`config.mk`:
```
export PLATFORM = ihp-sg13g2
export DESIGN_NAME = toggle_arbiter
export DESIGN_NICKNAME = d
export VERILOG_FILES = /design/src/rtl/toggle_arbiter_pkg.sv /design/src/rtl/toggle_arbiter_tflipflop.sv /design/src/rtl/toggle_arbiter.sv
export SDC_FILE = /design/constraint.sdc
export NUM_CORES = 1
export LEC_CHECK = 0
export BUFFER_PORTS_ARGS = -buffer_cell sg13g2_buf_2
export CORE_AREA = 20 20 83 86
export DETAILED_ROUTE_END_ITERATION = 16
export DIE_AREA = 0 0 103 106
export PLACE_DENSITY_LB_ADDON = 0.1
export SLEW_MARGIN = 15
export SYNTH_ARGS = -nofsm -noshare
export SYNTH_HDL_FRONTEND = slang
export SYNTH_SLANG_ARGS = --single-unit
```
`constraint.sdc`:
```
create_clock -name ck -period 1.28 [get_ports ck]
set_input_delay 0.192 -clock ck [delete_from_list [all_inputs] [get_ports ck]]
set_output_delay 0.192 -clock ck [all_outputs]
set_load 0.01 [all_outputs]
```
`src/rtl/toggle_arbiter_pkg.sv`:
```
// Shared definitions for the toggle arbiter: FSM encoding, default sizing, counter width.
// Optional toggle counter is enabled by defining TOGGLE_ARB_CNT_EN.
package toggle_arb_pkg;

  typedef enum logic [1:0] {
    IDLE  = 2'b00,
    GRANT = 2'b01,
    HOLD  = 2'b10
  } arb_state_t;

  localparam int N_REQ_DEF       = 4;
  localparam int HOLD_CYCLES_DEF = 1;
  localparam int CNT_W           = 8;

endpackage

```
`src/rtl/toggle_arbiter_tflipflop.sv`:
```
// Shared toggle flip-flop: q inverts on every rising edge where t is high.
module tflipflop (
  input  logic t,
  input  logic ck,
  output logic q
);

  always_ff @(posedge ck) q <= q ^ t;

endmodule

```
`src/rtl/toggle_arbiter.sv`:
```
// Round-robin arbiter that grants one requester at a time the right to toggle a shared flip-flop.
// Define TOGGLE_ARB_CNT_EN to add the tog_cnt completed-toggle counter output.
module toggle_arbiter
  import toggle_arb_pkg::*;
#(
  parameter int N_REQ       = N_REQ_DEF,
  parameter int HOLD_CYCLES = HOLD_CYCLES_DEF
) (
  input  logic             ck,
  input  logic             rst,
  input  logic [N_REQ-1:0] req,
  output logic [N_REQ-1:0] gnt,
  output logic             t,
  output logic             q,
  output logic             busy
`ifdef TOGGLE_ARB_CNT_EN
  ,
  output logic [CNT_W-1:0] tog_cnt
`endif
);

  localparam int LW = $clog2(N_REQ);
  localparam int HW = 4;

  arb_state_t        state, state_n;
  logic [LW-1:0]     last, win, idx;
  logic [HW-1:0]     hold_cnt;
  logic              found;
  logic              ff_t;

  // Round-robin search starting just above the previous winner.
  always_comb begin
    win   = last;
    idx   = '0;
    found = 1'b0;
    for (int i = 1; i <= N_REQ; i++) begin
      idx = LW'((int'(last) + i) % N_REQ);
      if (!found && req[idx]) begin
        found = 1'b1;
        win   = idx;
      end
    end
  end

  always_comb begin
    state_n = state;
    gnt     = '0;
    t       = 1'b0;
    busy    = 1'b0;
    case (state)
      IDLE:    if (|req) state_n = GRANT;
      GRANT: begin
        state_n   = HOLD;
        gnt[last] = 1'b1;
        t         = 1'b1;
        busy      = 1'b1;
      end
      HOLD: begin
        busy = 1'b1;
        if (hold_cnt == '0) state_n = IDLE;
      end
      default: state_n = IDLE;
    endcase
  end

  always_ff @(posedge ck) begin
    if (rst) begin
      state    <= IDLE;
      last     <= LW'(N_REQ - 1);
      hold_cnt <= '0;
    end else begin
      state <= state_n;
      if (state == IDLE && |req) last <= win;
      if (state == GRANT)
        hold_cnt <= HW'(HOLD_CYCLES - 1);
      else if (state == HOLD && hold_cnt != '0)
        hold_cnt <= hold_cnt - 1'b1;
    end
  end

  // The flop has no reset pin: during reset feed back q so it lands on 0 and the grant toggle is dropped.
  assign ff_t = rst ? q : t;

  tflipflop u_tff (
    .t  (ff_t),
    .ck (ck),
    .q  (q)
  );

`ifdef TOGGLE_ARB_CNT_EN
  always_ff @(posedge ck) begin
    if (rst)                 tog_cnt <= '0;
    else if (state == GRANT) tog_cnt <= tog_cnt + 1'b1;
  end
`endif

endmodule

```
==> results of run 1 <==
-- registers in the layout (all words and copies together) (netlist names) --
register  flops
hold_cnt      4
last          2
state         2
u_tff.q       1
-- area by class of cell --
class	instances	area share
Multi-Input combinational cell	55	0.446
Timing Repair Buffer	13	0.0926
Clock inverter	1	0.00434
Tie cell	9	0.0521
Clock buffer	3	0.0217
Inverter	5	0.0318
Sequential cell	9	0.352
-- synthesized netlist by cell type --
cell,n,area [um^2]
sg13g2_nor3_1,9,81.6
sg13g2_and3_1,1,12.7
sg13g2_buf_16,1,45.4
sg13g2_xnor2_1,1,14.5
sg13g2_a21oi_1,3,27.2
sg13g2_mux2_1,1,18.1
sg13g2_a21oi_2,1,14.5
sg13g2_inv_1,4,21.8
sg13g2_a221oi_1,1,14.5
sg13g2_or2_1,2,18.1
sg13g2_a21o_1,2,25.4
sg13g2_or2_2,2,21.8
sg13g2_nor3_2,1,16.3
sg13g2_nand2_1,3,21.8
sg13g2_inv_8,1,18.1
sg13g2_mux4_1,1,38.1
sg13g2_tiehi,1,7.26
sg13g2_o21ai_1,3,27.2
sg13g2_dfrbpq_1,9,441
sg13g2_nor2_1,10,72.6
sg13g2_nand2b_1,4,36.3
sg13g2_nor2b_1,7,63.5
sg13g2_a22oi_1,2,21.7
sg13g2_or3_1,1,12.7
-- per-stage QoR --
step                total power, uW  utilization  instance area (um^2)
global route                    727        0.332                  1250
CTS                             695        0.332                  1250
floorplan                       568            -                  1150
global placement                588        0.324                  1220
detailed placement              585        0.324                  1220
finish                          687        0.332                  1250
-- routing by layer --
layer   up-vias  track usage  wire (um)
Metal1      288            -          -
Metal2      199       0.0611        970
Metal3        2       0.0438        833
Metal4        0            0          8
Metal5        -            0          0
-- worst min path at each step --
stage	to	slack (ps)
2_1_floorplan	state[1]$_SDFFE_PP0P_	240
3_3_place_gp	hold_cnt[3]$_SDFFE_PP0P_	290
3_5_place_dp	hold_cnt[3]$_SDFFE_PP0P_	300
4_1_cts	u_tff.q$_DFF_P_	210
5_1_grt	hold_cnt[0]$_SDFFE_PP0P_	220
6_report	u_tff.q$_DFF_P_	210
-- critical path, delay by kind of cell, from the launching register on --
kind,cells,cell delay [ps]
buf+inv,2,200
simple gates,3,340
flops,1,230
-- report_power, final --
part	total (uW)	internal (uW)	switching (uW)
clock network	110	48.9	61.1
logic	146	80.7	65.7
registers	431	403	27.8
-- cells by family after synthesis --
| logic type | Yosys count | synth area share |
|---|---|---|
| AND/OR/NAND/NOR | 40 | 0.327 |
| flip-flops | 9 | 0.404 |
| other | 1 | 0.00664 |
| buffers and inverters | 6 | 0.0781 |
| XOR/XNOR | 1 | 0.0133 |
| multiplexers | 2 | 0.0515 |
| AO/OA/AOI/OAI | 12 | 0.120 |
==> summary.txt, run 1 <==
===========================================================================================
Pre-CTS setup slack                                                                  189 ps
Final ANT Viol Nets                                                                       0
Share of cells above drive strength 1                                                 0.211
Wire length of the first global-routing pass                                        3.03 mm
FF-to-FF setup slack                                                                 180 ps
Min setup slack post-route                                                           159 ps
Maximum cell stage delay along the critical path                                     230 ps
Number of setup violations in the final report                                            0
Worst hold slack                                                                     213 ps
GRT Overall Usage                                                                    0.0256
Detail-routed via count per cell                                                       5.15
Reg-to-reg critical path endpoint                                              last[0]$_SDFFE_PP1P_
Class of the worst hold path                                                      in -> reg
Element type at the critical path start                                           flip-flop
Buffer type at the clock tree root                                             sg13g2_buf_2
Critical path endpoint                                                               gnt[3]
Area of the core region                                                           3770 um^2
Sum Neg Setup Slack                                                                    0 ps
Headroom to the max-slew limit                                                        0.910
Hold-fix buffers, CTS                                                                     0
Core Rows                                                                                16
Multi-input combinational cell area                                                559 um^2
Latest clock arrival within the worst-skew pair                                      150 ps
Sink count of the clock tree                                                              9
Setup repair after global routing missed its margin                                   false
VDD IR-drop max                                                                     1540 uV
CTS buffer count                                                                          3
TritonCTS clock tree                                                                  built
Number of input and output port buffers inserted                                         12
Library cells used by synthesis                                                          24
Post-route DRC                                                                            0
Flip-flop and latch area                                                           441 um^2
Synth Register Bits                                                                       9
Number of detailed-routing iterations run before antenna repair                           4
Total number of yosys warnings                                                            1
Global route total overflow                                                               0
Weighted congestion at the end of routability-driven global placement                 0.515
Vias in the first global route                                                          537
Post-route fraction of the period consumed by the critical path                       0.875
Mean Syn Cell Area                                                                15.4 um^2
Crit Path Category                                                               reg -> out
Mapped Area                                                                       1090 um^2
Data required time at the worst endpoint                                            1090 ps
Initial Util                                                                          0.289
Sequential element share of the synthesized area                                      0.404
Antenna violations before repair                                                          0
Run status                                                                     complete, no violations
Crit Reg-Reg Startpoint                                                        last[0]$_SDFFE_PP1P_
Max capacitance violation total                                                           0
Lkg Pwr                                                                            0.160 uW
Maximum fanout along the worst path                                                       6
Synth Instances                                                                          71
Max-slew violation count                                                                  0
Commonest non-fill, non-tap cell in the layout                                 sg13g2_buf_2
Type of element capturing the critical path                                     output port
Number of buffers between clock root and the deepest sink                                 2
Top achievable clock speed                                                          892 MHz
Data arrival at the endpoint of the critical path                                    930 ps
Post-CTS setup-driven buffer insertion count                                              0
Number of cells upsized or downsized after cts                                            0
Number of design-rule violations left by the first detailed-router iteration             35
Area delta synth->final                                                               14.8%
Highest-count cells in the layout ignoring fill and taps                       15 x sg13g2_buf_2, 10 x sg13g2_nor2_1, 9 x sg13g2_nor3_1, 9 x sg13g2_dfrbpq_1, 9 x sg13g2_tiehi
Min-delay src                                                                           rst
FILL cells                                                                              261
Ratio of total power to cell area                                               548 nW/um^2
Final hold violations                                                                     0
Count of vias placed by the detailed router                                             489
Worst clock skew on the final layout                                                1.09 ps
WL per Instance                                                                     19.1 um
Number of nets in the layout                                                            102
Final antenna diode count                                                                 0
Final Non-Filler Cells                                                                   95
H-Tree Depth                                                                              1
Pins over their fanout limit                                                              0
Y dimension of the die                                                               106 um
Cell at the slowest stage of the critical path                                 sg13g2_dfrbpq_1
Number of top-level pins                                                                 13
Total Routed Length                                                                 1.81 mm
Maximum number of pins on one net before global-route repair                              9
Launch point of the worst path                                                 state[0]$_SDFFE_PP0P_
Hold Path Cell Cnt                                                                        2
Register clock-pin slew on the reported worst setup and hold paths                    60 ps
Worst-Margin Slew                                                                    226 ps
Die Area                                                                         10900 um^2
Die width                                                                            103 um
Cell breakdown of the critical path                                            nand2b_1 > inv_1 > nand2_1 > nor2_1 > buf_2
N_taps                                                                                    0
HPWL Detailed                                                                       1.45 mm
Final critical delay including setup and external delays                            1120 ps
Post-Place Cells                                                                         91
Number of cell instances on the worst register-to-register path                           4
===========================================================================================
Power figures use the tool's default switching activity.
==> inputs of run 2 (changes only) <==
Settings changed: RECOVER_POWER from default to 25.
==> run 2 against run 1 <==
Compared with the run above: non-clock buffer count is the same; clock power about the same; global-route usage stayed put; combinational power hardly changed; sequential power is essentially flat; via count did not move; worst hold slack worse by 3.4 ps.
==> summary.txt, run 2 (synthesis results as in run 1) <==
===========================================================================================
HPWL Detailed                                                                       1.45 mm   unchanged
GRT Overall Usage                                                                    0.0256   unchanged
Sink count of the clock tree                                                              9   unchanged
Data required time at the worst endpoint                                            1090 ps   about the same
N_taps                                                                                    0   unchanged
Maximum number of pins on one net before global-route repair                              9   unchanged
Final hold violations                                                                     0   unchanged
Reg with most FFs                                                                  hold_cnt
Detail-routed via count per cell                                                       5.15   unchanged
Area delta synth->final                                                               14.6%
Register clock-pin slew on the reported worst setup and hold paths                    60 ps   about the same
Number of cells upsized or downsized after cts                                            0   unchanged
FILL cells                                                                              260   -0.38%
TritonCTS clock tree                                                                  built
Metal2 Routed Length                                                                 966 um   -0.41%
Total Routed Length                                                                 1.81 mm   -0.22%
Routed Metal3 length                                                                 833 um   unchanged
Area of the core region                                                           3770 um^2   unchanged
Antenna violations before repair                                                          0   unchanged
Class of the worst hold path                                                      in -> reg
Weighted congestion at the end of routability-driven global placement                 0.515   unchanged
Number of buffers between clock root and the deepest sink                                 2   unchanged
Buffer type at the clock tree root                                             sg13g2_buf_2
Number of input and output port buffers inserted                                         12   unchanged
Final critical delay including setup and external delays                            1130 ps   +9.04 ps
Wire length of the first global-routing pass                                        3.03 mm   unchanged
Number of flip-flops in the largest register                                              4   unchanged
Headroom to the max-slew limit                                                        0.910   about the same
Hold-fix buffers, CTS                                                                     0   unchanged
Post-route fraction of the period consumed by the critical path                       0.883   +0.00706
Pins over their fanout limit                                                              0   unchanged
Core Rows                                                                                16   unchanged
Final Non-Filler Cells                                                                   95   unchanged
Worst clock skew on the final layout                                                1.14 ps   +0.0500 ps
Ratio of total power to cell area                                               549 nW/um^2   about the same
Global route total overflow                                                               0   unchanged
Type of element capturing the critical path                                     output port
Max capacitance violation total                                                           0   unchanged
Final antenna diode count                                                                 0   unchanged
Share of cells above drive strength 1                                                 0.200   -0.0105
CTS buffer count                                                                          3   unchanged
Number of setup violations in the final report                                            0   unchanged
Post-Place Cells                                                                         91   unchanged
Sum Neg Setup Slack                                                                    0 ps   unchanged
Number of nets in the layout                                                            102   unchanged
Top flop regs                                                                  hold_cnt: 4 flops, last: 2 flops, state: 2 flops
Element type at the critical path start                                           flip-flop
Setup repair after global routing missed its margin                                   false
VDD IR-drop max                                                                     1540 uV   about the same
Initial Util                                                                          0.289   unchanged
Die Area                                                                         10900 um^2   unchanged
Top achievable clock speed                                                          885 MHz   -0.80%
Post-route DRC                                                                            0   unchanged
Multi-input combinational cell area                                                559 um^2   unchanged
Vias in the first global route                                                          537   unchanged
Number of design-rule violations left by the first detailed-router iteration             32   -8.6%
Number of detailed-routing iterations run before antenna repair                           4   unchanged
Count of vias placed by the detailed router                                             489   unchanged
WL per Instance                                                                     19.0 um   -0.22%
Routed wire length on Metal4                                                           8 um   unchanged
Worst hold slack                                                                     210 ps   -3.36 ps
Crit Path Category                                                               reg -> out
Commonest non-fill, non-tap cell in the layout                                 sg13g2_buf_2
Data arrival at the endpoint of the critical path                                    940 ps   about the same
Flip-flop and latch area                                                           441 um^2   unchanged
Maximum fanout along the worst path                                                       6   unchanged
Max-slew violation count                                                                  0   unchanged
Lkg Pwr                                                                            0.160 uW   +0.20%
Post-CTS setup-driven buffer insertion count                                              0   unchanged
Y dimension of the die                                                               106 um   unchanged
Die width                                                                            103 um   unchanged
Final ANT Viol Nets                                                                       0   unchanged
Run status                                                                     complete, no violations
H-Tree Depth                                                                              1   unchanged
Highest-count cells in the layout ignoring fill and taps                       14 x sg13g2_buf_2, 10 x sg13g2_nor2_1, 9 x sg13g2_nor3_1, 9 x sg13g2_dfrbpq_1, 9 x sg13g2_tiehi
Worst-Margin Slew                                                                    226 ps   +0.124 ps
Number of top-level pins                                                                 13   unchanged
Latest clock arrival within the worst-skew pair                                      150 ps   about the same
===========================================================================================
[run 2: path summary, 6_finish.rpt]
check | startpoint | end | slack, ps | cells past startpoint
max reg2reg | last[0]$_SDFFE_PP1P_ | last[0]$_SDFFE_PP1P_ | 180 | 4
min | rst | u_tff.q$_DFF_P_ | 210 | 2
max | state[0]$_SDFFE_PP0P_ | gnt[3] | 150 | 5
min reg2reg | hold_cnt[3]$_SDFFE_PP0P_ | hold_cnt[3]$_SDFFE_PP0P_ | 310 | 2
[run 2: layer usage]
| layer | up-vias | part of all wire | global-route usage |
|---|---|---|---|
| Metal5 | - | 0 | 0 |
| Metal4 | 0 | 0.0044 | 0 |
| Metal3 | 2 | 0.46 | 0.0438 |
| Metal2 | 199 | 0.53 | 0.0611 |
| Metal1 | 288 | - | - |
[run 2: critical path: stages, from the launching register on]
cell             delay [ps]
sg13g2_dfrbpq_1         230
sg13g2_nand2b_1         190
sg13g2_inv_1            110
sg13g2_nand2_1           80
sg13g2_nor2_1            70
sg13g2_buf_2             90
[run 2: cell type report]
| type | count | share of cell area |
|---|---|---|
| Clock buffer | 3 | 0.0217 |
| Clock inverter | 1 | 0.00435 |
| Inverter | 5 | 0.0319 |
| Multi-Input combinational cell | 55 | 0.446 |
| Sequential cell | 9 | 0.352 |
| Tie cell | 9 | 0.0522 |
| Timing Repair Buffer | 13 | 0.0913 |
[run 2: metrics by stage]
| stage | area, um^2 | worst slack [ps] | util | total power, uW |
|---|---|---|---|---|
| detailed placement | 1220 | 189 | 0.324 | 585 |
| finish | 1250 | 150 | 0.332 | 687 |
| global placement | 1220 | 218 | 0.324 | 588 |
| floorplan | 1150 | 331 | - | 568 |
| CTS | 1250 | 142 | 0.332 | 695 |
| global route | 1250 | 10.1 | 0.332 | 727 |
[run 2: where the power goes]
part | switching (uW) | internal (uW) | total (uW)
combinational | 66.2 | 79.9 | 146
sequential | 27.7 | 403 | 431
clock | 61.0 | 48.9 | 110
